## src/rtl/rfphoenix_mem_req_arbiter.sv

```systemverilog
// rtl/rfphoenix_mem_req_arbiter.sv - two-channel round-robin memory request arbiter and queue drain
module rfphoenix_mem_req_arbiter #(
    parameter int  NREQ = 4,
    parameter int  TMO  = 15,
    parameter int  PW   = 64,
    localparam int IW   = (NREQ > 1) ? $clog2(NREQ) : 1
) (
    input  logic            clk_i,
    input  logic            rst_i,
    input  logic [NREQ-1:0] req_i,
    input  logic [PW-1:0]   reqi_i [NREQ],
    output logic [NREQ-1:0] ack_o,
    output logic [1:0]      tmo_err_o,
    output logic            wr0_o,
    output logic            wr1_o,
    output logic [PW-1:0]   i0_o,
    output logic [PW-1:0]   i1_o,
    input  logic            wr_ack0_i,
    input  logic            wr_ack1_i,
    input  logic            full_i,
    input  logic            qvalid_i,
    input  logic [PW-1:0]   qo_i,
    output logic            rd_o,
    input  logic            mem_rdy_i,
    output logic            mem_req_v_o,
    output logic [PW-1:0]   mem_req_o
);

    typedef enum logic {CH_IDLE, CH_BUSY} ch_state_e;
    typedef enum logic {D_IDLE, D_WAIT} drain_state_e;

    ch_state_e    ch_q   [2];
    ch_state_e    ch_d   [2];
    logic [IW-1:0] gidx_q [2];
    logic [IW-1:0] gidx_d [2];
    logic [7:0]   wcnt_q [2];
    logic [7:0]   wcnt_d [2];
    logic [PW-1:0] ich_q  [2];
    logic [PW-1:0] ich_d  [2];
    logic [IW-1:0] rr_q, rr_d;
    logic [1:0]   tmo_q, tmo_d;
    drain_state_e dst_q, dst_d;
    logic [PW-1:0] mreq_q, mreq_d;

    logic [1:0]    wr_ack;
    logic [1:0]    busy;
    logic [1:0]    gnt;
    logic [IW-1:0] gsel [2];

    assign wr_ack = {wr_ack1_i, wr_ack0_i};
    assign busy   = {ch_q[1] == CH_BUSY, ch_q[0] == CH_BUSY};

    function automatic logic [IW-1:0] rr_next(input logic [IW-1:0] g);
        return (int'(g) == NREQ - 1) ? '0 : g + 1'b1;
    endfunction

    // Round-robin scan of requesters not already held by a busy channel.
    always_comb begin : arb
        logic [NREQ-1:0] elig;
        logic            hit0_v, hit1_v;
        logic [IW-1:0]   hit0, hit1, idx_w;
        int              idx;
        elig   = req_i;
        hit0_v = 1'b0;
        hit1_v = 1'b0;
        hit0   = '0;
        hit1   = '0;
        idx    = 0;
        idx_w  = '0;
        for (int c = 0; c < 2; c++) begin
            if (busy[c]) elig[gidx_q[c]] = 1'b0;
        end
        for (int k = 0; k < NREQ; k++) begin
            idx = int'(rr_q) + k;
            if (idx >= NREQ) idx = idx - NREQ;
            idx_w = IW'(idx);
            if (elig[idx_w]) begin
                if (!hit0_v) begin
                    hit0_v = 1'b1;
                    hit0   = idx_w;
                end else if (!hit1_v) begin
                    hit1_v = 1'b1;
                    hit1   = idx_w;
                end
            end
        end
        gsel[0] = hit0;
        gsel[1] = busy[0] ? hit0 : hit1;
        gnt[0]  = ~full_i & ~busy[0] & hit0_v;
        gnt[1]  = ~full_i & ~busy[1] & (busy[0] ? hit0_v : hit1_v);
    end

    always_comb begin
        ack_o = '0;
        tmo_d = '0;
        rr_d  = rr_q;
        for (int c = 0; c < 2; c++) begin
            ch_d[c]   = ch_q[c];
            gidx_d[c] = gidx_q[c];
            wcnt_d[c] = wcnt_q[c];
            ich_d[c]  = ich_q[c];
            case (ch_q[c])
                CH_IDLE: begin
                    if (gnt[c]) begin
                        ch_d[c]   = CH_BUSY;
                        gidx_d[c] = gsel[c];
                        wcnt_d[c] = '0;
                        ich_d[c]  = reqi_i[gsel[c]];
                    end
                end
                CH_BUSY: begin
                    wcnt_d[c] = wcnt_q[c] + 8'd1;
                    if (wr_ack[c]) begin
                        ch_d[c]            = CH_IDLE;
                        ack_o[gidx_q[c]]   = 1'b1;
                    end else if (wcnt_q[c] == 8'(TMO - 1)) begin
                        ch_d[c]  = CH_IDLE;
                        tmo_d[c] = 1'b1;
                    end
                end
                default: ;
            endcase
        end
        if (gnt[1]) begin
            rr_d = rr_next(gsel[1]);
        end else if (gnt[0]) begin
            rr_d = rr_next(gsel[0]);
        end
    end

    // Strobe falls in the ack cycle so the queue never takes a duplicate entry.
    assign wr0_o     = busy[0] & ~wr_ack0_i;
    assign wr1_o     = busy[1] & ~wr_ack1_i;
    assign i0_o      = ich_q[0];
    assign i1_o      = ich_q[1];
    assign tmo_err_o = tmo_q;
    assign mem_req_o = mreq_q;

    always_comb begin
        rd_o        = 1'b0;
        mem_req_v_o = 1'b0;
        dst_d       = D_IDLE;
        mreq_d      = mreq_q;
        if (dst_q == D_IDLE) begin
            if (qvalid_i & mem_rdy_i & ~rst_i) begin
                rd_o        = 1'b1;
                mem_req_v_o = 1'b1;
                dst_d       = D_WAIT;
                mreq_d      = qo_i;
            end
        end
    end

    always_ff @(posedge clk_i or posedge rst_i) begin
        if (rst_i) begin
            for (int c = 0; c < 2; c++) begin
                ch_q[c]   <= CH_IDLE;
                gidx_q[c] <= '0;
                wcnt_q[c] <= '0;
                ich_q[c]  <= '0;
            end
            rr_q   <= '0;
            tmo_q  <= '0;
            dst_q  <= D_IDLE;
            mreq_q <= '0;
        end else begin
            for (int c = 0; c < 2; c++) begin
                ch_q[c]   <= ch_d[c];
                gidx_q[c] <= gidx_d[c];
                wcnt_q[c] <= wcnt_d[c];
                ich_q[c]  <= ich_d[c];
            end
            rr_q   <= rr_d;
            tmo_q  <= tmo_d;
            dst_q  <= dst_d;
            mreq_q <= mreq_d;
        end
    end

endmodule
```

## config.mk

```make
export PLATFORM = asap7
export DESIGN_NAME = rfphoenix_mem_req_arbiter
export DESIGN_NICKNAME = d
export VERILOG_FILES = /design/src/rtl/rfphoenix_mem_req_arbiter.sv
export SDC_FILE = /design/constraint.sdc
export NUM_CORES = 1
export LEC_CHECK = 0
export BUFFER_PORTS_ARGS = -buffer_cell BUFx2_ASAP7_75t_R
export CELL_PAD_IN_SITES_DETAIL_PLACEMENT = 1
export CELL_PAD_IN_SITES_GLOBAL_PLACEMENT = 1
export CORE_ASPECT_RATIO = 0.6
export CORE_MARGIN = 1
export CORE_UTILIZATION = 44
export CORNER = BC
export CTS_CLUSTER_SIZE = 8
export DETAILED_ROUTE_END_ITERATION = 8
export PLACE_DENSITY = 0.95
export REMOVE_ABC_BUFFERS = 1
export SYNTH_ARGS = -nofsm -noshare
export SYNTH_HDL_FRONTEND = slang
export SYNTH_SLANG_ARGS = --single-unit
```

## constraint.sdc

```tcl
# times in ps, capacitances in fF
create_clock -name clk_i -period 980 [get_ports clk_i]
set_clock_uncertainty 20 [all_clocks]
set_input_delay 147 -clock clk_i [delete_from_list [all_inputs] [get_ports clk_i]]
set_output_delay 147 -clock clk_i [all_outputs]
set_load 2 [all_outputs]
```

==> metrics, run 1 <==
Synth Register Bits between 200 and 250; WP data required 1018 ps; Switching Share 0.4097; Core Region approximately 490 sq um; IO Pins ~530; RSZ-0062 raised after global routing false; drc violations 0; post-route setup TNS 0 ps; Max Clk Rate 1.531 GHz; clock slew at reported path FFs approximately 8.4 ps; Netlist Area Pre-Place 217.0 sq um; area post-placement between 200 and 300 sq um; Total GRT Usage 0.1492; failing checks slew limit; Syn Inst Count around 1700; Clock Path Buffers 3; sequential share of power 0.205; fin nets roughly 2700; DR iter-0 viols 740; fin. max-slew vios 34; Root Driver BUFx8; sequential area share after synthesis 0.3825; Lkg Pwr 145.0 nW; status finished, violations left; Final Hold Vio Count 0; PwrDens 10970 mW/mm^2; final WL around 7600 microns; htree depth 1; crit end category flip-flop; Post-CTS Hold Buffers 0; DRT Pass-1 Iters 6; power share of the clock group 0.148; mean area per synthesized cell between 0.1 and 0.15 sq um; Worst EP arrival 691 ps; first-pass GRT wire length about 11000 microns; Vias/cell about 8.1; post-route cell area 269.4 sq um; detailed placement HPWL about 5300 microns; FP Rows 63; Worst Hold Class reg -> reg; Fin Hold WS around 18 ps; largest area contributor in the netlist DFFASRHQNx1; WS Path Type reg -> reg; combinational share of power 0.647; share of layout cells above drive strength 1 0.5168; Tot Pwr approximately 0.003 W; top post-synthesis cells by area DFFASRHQNx1, AND2x2, OA211x2; Overflow after GRT 0; Area Growth Syn to Fin 24.10%; startpoint types flip-flop; wire length per cell slightly above 3 microns; Inserted Diodes 0; slew margin rel. -0.08671; Crit Path Max Fanout between 70 and 80; worst skew pair latency roughly 78 ps; CTS tree done; post-synth top area share 0.3825; Worst Max-Slew Pin Slew roughly 350 ps; VDD IR max 5.394 mV; Num CTS Buffers 31; GP Congestion about 0.60; CTS sink cnt about 220; largest net degree at the start of global routing roughly 120; post-route ant nets 0; Tcrit/Tclk final 0.6666; synth unique cells 43; Int Power ~0.0017 W; post-CTS setup repair buffer count 0; Initial Util 0.4458; Chip Height roughly 19 microns; number of global-route vias before repair ~19000; maxcap violations 0; Period minus WS final between 600 and 700 ps; # setup viols final 0; P_sw approximately 0.0012 W; CTS resizes 0; full die area slightly below 600 sq um; Die Span X ~31 microns; Via Count about 20000; Syn. warnings 1; number of port buffers between 500 and 600
cell families after synthesis:
logic type	count (synthesis)	share of synthesized area
flip-flops	219	0.3825
XOR/XNOR	10	0.007389
adder cells (fa/ha/maj)	1	0.0006046
AO/OA/AOI/OAI	608	0.3242
buffers and inverters	387	0.1027
AND/OR/NAND/NOR	447	0.1824
other	1	0.0002015
area by class of cell:
cell class | count | area [sq um]
fillers | 3544 | 217.5
multi-input cells | 1066 | 111.8
flip-flops and latches | 219 | 83.02
repair buffers | 546 | 40.07
inverters | 241 | 10.57
tie cells | 219 | 9.579
clock buffers | 31 | 9.506
well taps | 158 | 4.607
clock inverters | 2 | 0.2333
per-layer routing:
metal	GRT usage	wire (microns)	vias to the layer above
M5	0.06107	600	2
M6	0	0	0
M2	0.3196	2315	10890
M1	-	-	6832
M3	0.3027	3592	1954
M4	0.04976	1096	526
M7	0	0	-
cells in the mapped netlist, drive strengths merged:
cell type,count
OAI21,21
XNOR2,7
AND3,13
AO32,11
TIEHI,1
AOI22,2
OA33,3
OR2,72
OA31,3
AND4,3
AO211,4
OA221,1
AND5,2
NOR2,13
OA21,124
AOI221,2
MAJ,1
AOI211,3
AND2,232
AO33,2
NAND2,87
DFFASRHQN,219
NAND3,2
OR3,22
AO22,4
OR4,1
INV,241
OA211,150
AO21,147
XOR2,3
AOI21,9
AO221,110
OA222,10
AO31,2
BUF,146
through the flow:
| step | std cells | worst slack, ps | utilization |
|---|---|---|---|
| finish | 2482 | 326.8 | 0.5533 |
| global route | 2482 | 342.6 | 0.5533 |
| CTS | 2482 | 411.0 | 0.5533 |
| detailed placement | 2449 | 414.2 | 0.5333 |
| global placement | 2449 | 414.4 | 0.5333 |
| floorplan | 1745 | 82.58 | - |
power groups by stage:
stage | clock network [W] | registers (W) | logic, W
floorplan | 0 | 0.000604 | 0.00155
global placement | 0 | 0.000606 | 0.00182
detailed placement | 0 | 0.000610 | 0.00186
CTS | 0.000437 | 0.000606 | 0.00187
global route | 0.000451 | 0.000612 | 0.00197
finish | 0.000436 | 0.000607 | 0.00191
flip-flops by register name (all words and copies together), names as in the netlist:
| register | cells |
|---|---|
| mem_req_o | 64 |
| busy | 2 |
| dst_q | 1 |
| tmo_err_o | 2 |
| i0_o | 64 |
| i1_o | 64 |
| rr_q | 2 |
| wcnt_q | 16 |
| gidx_q | 4 |
cell usage in the layout, fill, tap and decap left out, types with 10 or more instances in the layout:
cell and instances:
OA211x2 150, AO221x1 108, BUFx16f 28, NAND2x1 86, INVx1 240, BUFx2 532, BUFx3 13, AND2x2 231
OA222x2 10, NOR2x1 13, AND3x1 12, AO21x1 146, OR3x1 21, OAI21x1 21, OA21x2 124, AO32x1 11
OR2x2 72, TIEHIx1 219, DFFASRHQNx1 219
path summary, 6_finish.rpt:
kind / from / end / slack (ps) / depth (start not counted)
max in group asynchronous: rst_i / i1_o[38]$_DFFE_PP0P_ / 731 / 3
min in group asynchronous: rst_i / mem_req_o[14]$_DFFE_PP0P_ / 70 / 2
worst min register to register: i0_o[6]$_DFFE_PP0P_ / i0_o[6]$_DFFE_PP0P_ / 18 / 1
worst max-delay path: busy[0]$_DFF_PP0_ / i0_o[58]$_DFFE_PP0P_ / 327 / 10
worst min-delay path: i0_o[6]$_DFFE_PP0P_ / i0_o[6]$_DFFE_PP0P_ / 18 / 1
worst max register to register: busy[0]$_DFF_PP0_ / i0_o[58]$_DFFE_PP0P_ / 327 / 10
worst max-delay path, stage by stage, from the launching register on:
cell	delay, ps
DFFASRHQNx1	93
INVx1	79
AND3x1	36
OA33x2	26
AND2x4	22
AOI21x1	13
OA21x2	51
BUFx3	44
OA211x2	94
OR3x1	25
OAI21x1	7
Note: power is estimated with default switching activity, not from simulation.
==> run 2, diff against run 1 <==
ABC_AREA = 1   (was unset)
CORE_UTILIZATION = 37   (was 44)
PLACE_DENSITY = 0.87   (was 0.95)
clock period = 560 ps   (was 980 ps; I/O delays follow)
==> run 2 against run 1 <==
Effect of this change:
- the run now ends clean
- final cell count grew 16%
- clock-buffer cell count is the same
- non-clock buffer count grew 39
- sequential share of layout area shrank 2.8 points
- hold slack lost 14 ps
- synthesized cell count grew 21%
- sequential cell count is the same
- synthesized area grew 9.8%
- setup slack lost 300 ps
- critical path type unchanged
==> metrics, run 2 <==
CP max stage cell DFFASRHQNx1; mean area per synthesized cell 0.1181 sq um; Total GRT Usage 0.1213; drc violations 0; DR iter-0 viols around 460; fillers 4464; post-synth top area share 0.3485; Period minus WS final 530.3 ps; crit-path cells INVx2, NAND3x1, INVx1, OAI21x1, NAND2x1, AOI21x1, INVx1, NAND2x1, OAI21x1, BUFx6f, BUFx16f, OA21x2, AOI22x1, OAI21x1; Area Growth Syn to Fin 24.50%; clock slew at reported path FFs ~8.5 ps; reg-to-reg endpoint i0_o[17]$_DFFE_PP0P_; crit end category flip-flop; Overflow after GRT 0; CTS sink cnt roughly 220; wl on M2 ~2700 microns; fin nets 3038; Die Span X around 35 microns; Synth Register Bits approximately 220; Via Count 21370; first-pass GRT wire length ~12000 microns; wire length per cell around 2.7 microns; GP Congestion 0.5763; WS Path Type reg -> reg; sequential area share after synthesis 0.3485; Final Hold Vio Count 0; # setup viols final 0; Num CTS Buffers 31; synth unique cells 33; largest net degree at the start of global routing 124; reg2reg setup slack 30 ps; Chip Height between 20 and 25 microns; Initial Util 0.3745; most frequent cells in the layout BUFx2, INVx1, AOI21x1; startpoint types flip-flop; Synth top cells by count INVx1, AOI21x1, DFFASRHQNx1; full die area 752.7 sq um; Worst EP arrival 578 ps; slew margin rel. 0.3594; final WL between 7000 and 8000 microns; RSZ-0062 raised after global routing false; Core Region around 640 sq um; worst reg2reg path startpoint rr_q[0]$_DFFE_PP0P_; Max Clk Rate roughly 1.9 GHz; Vias/cell roughly 7.4; Inserted Diodes 0; largest area contributor in the netlist DFFASRHQNx1; Crit path largest cell delay between 70 and 80 ps; htree depth 1; WP data required between 600 and 700 ps; R2R cell count 14; FP Rows 72; most used cell, CP OAI21x1; share of layout cells above drive strength 1 0.2867; maxcap violations 0; number of global-route vias before repair between 20000 and 25000; Worst Max-Slew Pin Slew 205.0 ps; post-route ant nets 0; Syn Inst Count a little over 2000; post-layout util 0.4662; CTS tree done; Clock Path Buffers 3; fin. max-slew vios 0; number of port buffers roughly 530; DRT Pass-1 Iters 4; M3 Wirelength 3584 microns; Worst Hold Class in -> reg; FFs w/ async S/R, synth 1.000; Syn. warnings 1; Crit Path Max Fanout 63; Hold Startpoint reqi_i[118]; worst skew pair latency approximately 79 ps; top post-synthesis cells by area DFFASRHQNx1, AOI21x1, INVx1; Root Driver BUFx8; most common cell after layout, fill and taps aside BUFx2; post-CTS setup repair buffer count 0; Min-Delay Endpoint i0_o[54]$_DFFE_PP0P_; Netlist Area Pre-Place 238.2 sq um; DR WL M4 about 1000 microns; Tcrit/Tclk final 0.9470; detailed placement HPWL around 5800 microns; IO Pins 533; most frequent cell after synthesis INVx1; status complete, no violations; CTS resizes 0; WHS Path Cells 3; Main synth FF type DFFASRHQNx1
-- run 2: changes by cell type in the layout (fill, tap and decap cells not counted), moves of 59 or more --
cell,before,now
AND2x2,231,74
AND3x1,12,126
AO221x1,108,0
AOI21x1,9,288
AOI22x1,2,65
INVx1,240,442
NAND2x1,86,157
OA211x2,150,0
OA21x2,124,65
OAI21x1,21,133
OR2x2,72,1
-- run 2: worst max path at each step --
stage | slack [ps] | cells after the start | start | to
finish | 30 | 14 | rr_q[0]$_DFFE_PP0P_ | i0_o[17]$_DFFE_PP0P_
floorplan | -930 | 14 | busy[0]$_DFF_PP0_ | i1_o[0]$_DFFE_PP0P_
global route | 30 | 14 | rr_q[0]$_DFFE_PP0P_ | i0_o[17]$_DFFE_PP0P_
CTS | 61 | 14 | rr_q[0]$_DFFE_PP0P_ | i0_o[63]$_DFFE_PP0P_
global placement | 81 | 14 | rr_q[0]$_DFFE_PP0P_ | i0_o[62]$_DFFE_PP0P_
detailed placement | 66 | 14 | rr_q[0]$_DFFE_PP0P_ | i0_o[45]$_DFFE_PP0P_
-- run 2: logic make-up (layout without fill, tap and decap cells) --
group / after synthesis / in the layout / synth area share
buf+inv: 594 / 1066 / 0.1300
compound gates: 763 / 763 / 0.3535
xor+xnor: 4 / 4 / 0.002693
simple gates: 436 / 436 / 0.1651
flops: 219 / 219 / 0.3485
other cells: 1 / 219 / 0.0001836
-- run 2: repair_timing --
| action | in CTS | in global routing |
|---|---|---|
| hold endpoints to repair | 10 | 0 |
| hold buffers | 10 | 0 |
| setup endpoints to repair | 0 | 0 |
-- run 2: routing by layer --
| metal | up-vias | part of all wire | GRT usage |
|---|---|---|---|
| M1 | 7616 | - | - |
| M2 | 11610 | 0.35 | 0.2721 |
| M3 | 1679 | 0.46 | 0.2394 |
| M4 | 457 | 0.13 | 0.04769 |
| M5 | 4 | 0.059 | 0.03532 |
| M6 | 0 | 0 | 0 |
| M7 | - | 0 | 0 |
-- run 2: worst max-delay path: cells and delay by family (launching register included) --
kind,cells,cell delay [ps]
simple gates,3,66
buf+inv,5,132
compound gates,6,125
flops,1,77
-- run 2: layout make-up --
class / count / area (sq um) / area share
clock buffers: 31 / 9.506 / 0.03205
repair buffers: 585 / 44.61 / 0.1504
well taps: 181 / 5.278 / 0.01779
clock inverters: 2 / 0.5249 / 0.001770
flip-flops and latches: 219 / 83.02 / 0.2799
multi-input cells: 1203 / 124.4 / 0.4193
tie cells: 219 / 9.579 / 0.03230
inverters: 448 / 19.71 / 0.06646
-- run 2: per-stage QoR --
stage | instance area [sq um] | instances | setup WS [ps] | setup TNS, ps | hold WS, ps
final | 296.6 | 2888 | 29.70 | 0 | 4.120
after global routing | 296.6 | 2888 | 29.89 | 0 | 0.4538
after CTS | 296.0 | 2886 | 60.89 | 0 | 0.02191
after detailed placement | 285.2 | 2843 | 66.34 | 0 | 20.17
after global placement | 285.1 | 2842 | 80.79 | 0 | 19.58
after floorplan | 236.5 | 2089 | -930.4 | -124102 | 18.29
Power of run 2 is left out: the tool's default activity adds up to more than one toggle a clock period on the data nets, which glitch-free logic cannot reach.
==> run 3, diff against run 2 <==
CORE_UTILIZATION = 41   (was 37)
PLACE_DENSITY = 0.91   (was 0.87)
clock period = 500 ps   (was 560 ps; I/O delays follow)
==> run 3 against run 2 <==
Effect of this change:
- the flow now finishes with violations (slew limit, setup timing)
- hold slack got worse by 1.1 ps
- critical path depth did not move
- setup slack got worse by 44 ps
- register-to-register slack got worse by 44 ps
- non-clock buffer count rose by 69
- final cell count rose by 2.0%
- cell area rose by 1.7%
- critical endpoint is now i1_o[53]$_DFFE_PP0P_
==> metrics, run 3 (same netlist as run 2, synthesis figures left out) <==
Worst EP arrival between 500 and 600 ps; CP max stage cell DFFASRHQNx1; worst reg2reg path startpoint busy[0]$_DFF_PP0_; htree depth 1; crit-path leading delay family simple AND/OR/NAND/NOR gates; Core Region roughly 570 sq um; # setup viols final 13; Worst Hold Class in -> reg; DR iter-0 viols approximately 340; Root Driver BUFx8; crit-path cells NOR2x1, NAND2x1, NAND3x1, AOI21x1, NOR2x2, NOR2x1, INVx1, AOI21x1, NOR2x1, NAND2x2, BUFx6f, AND3x1, OAI21x1, AOI21x1; area post-placement approximately 290 sq um; CTS tree done; post-route setup TNS -102.3 ps; Min-Delay Endpoint mem_req_o[6]$_DFFE_PP0P_; Chip Height a little over 20 microns; maxcap violations 0; Tcrit/Tclk final 1.029; worst skew pair latency slightly below 80 ps; wire length per cell ~2.8 microns; reg-to-reg endpoint i1_o[53]$_DFFE_PP0P_; Inserted Diodes 0; FP Rows between 60 and 70; most frequent cells in the layout BUFx2, INVx1, AOI21x1; final WL slightly above 8000 microns; post-route ant nets 0; number of port buffers approximately 530; Crit path largest cell delay 71 ps; fin nets approximately 3100; startpoint types flip-flop; final non-filler cell total 2947; Final Hold Vio Count 0; WS Path Type reg -> reg; Hold Startpoint qo_i[6]; full die area just under 700 sq um; Area Growth Syn to Fin 26.63%; post-route cell area just over 300 sq um; Max Clk Rate 1.943 GHz; WHS Path Cells 3; placed insts between 2000 and 3000; RSZ-0062 raised after global routing false; DRT Pass-1 Iters 3; detailed placement HPWL 5840 microns; R2R cell count 14; first-pass GRT wire length between 10000 and 15000 microns; IO Pins ~530; fin. max-slew vios 33; reg2reg setup slack -15 ps; Crit Path Max Fanout 70; Total GRT Usage 0.1410; GP Congestion ~0.58; Via Count 22000; Clock Path Buffers 3; status finished, violations left; Worst Max-Slew Pin Slew 369.6 ps; CTS sink cnt around 220; clock slew at reported path FFs about 8.4 ps; Num CTS Buffers 31; largest net degree at the start of global routing 90; Initial Util 0.4179; slew margin rel. -0.1549; CP bufs+invs 2; WP data required between 500 and 600 ps; share of layout cells above drive strength 1 0.3044; failing checks slew limit, setup timing; post-route setup slack -14.72 ps; Overflow after GRT 0; drc violations 0; Period minus WS final ~510 ps; crit end category flip-flop; most common cell after layout, fill and taps aside BUFx2; Die Span X approximately 33 microns; Vias/cell about 7.5; number of global-route vias before repair 21300
==> run 3: worst max-delay path by stage <==
stage | startpoint | endpoint | slack [ps] | depth (start not counted)
6_report | busy[0]$_DFF_PP0_ | i1_o[53]$_DFFE_PP0P_ | -15 | 14
5_1_grt | busy[0]$_DFF_PP0_ | i1_o[53]$_DFFE_PP0P_ | 6 | 14
4_1_cts | busy[1]$_DFF_PP0_ | i0_o[43]$_DFFE_PP0P_ | 35 | 14
3_5_place_dp | rr_q[0]$_DFFE_PP0P_ | i1_o[62]$_DFFE_PP0P_ | 42 | 15
3_3_place_gp | rr_q[0]$_DFFE_PP0P_ | i1_o[62]$_DFFE_PP0P_ | 57 | 15
2_1_floorplan | busy[0]$_DFF_PP0_ | i1_o[0]$_DFFE_PP0P_ | -990 | 14
==> run 3: what timing repair did <==
| action | 4_1_cts | 5_1_grt |
|---|---|---|
| setup buffers | 0 | 7 |
| setup endpoints to repair | 0 | 11 |
| hold buffers | 65 | 2 |
| endpoints found under the hold margin | 75 | 2 |
| resized for setup | 0 | 0 |
==> run 3: through the flow <==
| step | util | hold slack (ps) | setup WS, ps |
|---|---|---|---|
| final | 0.5292 | 3.002 | -14.72 |
| after global routing | 0.5292 | 0.08569 | 6.087 |
| after CTS | 0.5277 | 0.01375 | 35.07 |
| after detailed placement | 0.5023 | 19.46 | 41.86 |
| after global placement | 0.5020 | 19.50 | 57.31 |
| after floorplan | - | 18.29 | -990.4 |
==> run 3: layer usage <==
layer   GRT usage  wire length (microns)
M2         0.3074                   2702
M3         0.2848                   3952
M4        0.05112                   1107
M5        0.04618                    492
M6     0.00009004                      0
M7      0.0007389                      5
==> run 3: area by class of cell <==
| class | count | area, sq um |
|---|---|---|
| Tap cell | 171 | 4.986 |
| Timing Repair Buffer | 654 | 50.29 |
| Fill cell | 4258 | 268.4 |
| Inverter | 448 | 19.71 |
| Sequential cell | 219 | 83.02 |
| Multi-Input combinational cell | 1203 | 124.4 |
| Tie cell | 219 | 9.579 |
| Clock inverter | 2 | 0.2333 |
| Clock buffer | 31 | 9.506 |
==> run 3: worst register-to-register path, stage by stage (launching register included) <==
cell and delay [ps]:
DFFASRHQNx1 71, NOR2x1 27, NAND2x1 27, NAND3x1 16, AOI21x1 19, NOR2x2 20
NOR2x1 24, INVx1 16, AOI21x1 11, NOR2x1 14, NAND2x2 17, BUFx6f 23
AND3x1 167, OAI21x1 10, AOI21x1 9
Power of run 3 is left out for the same reason.
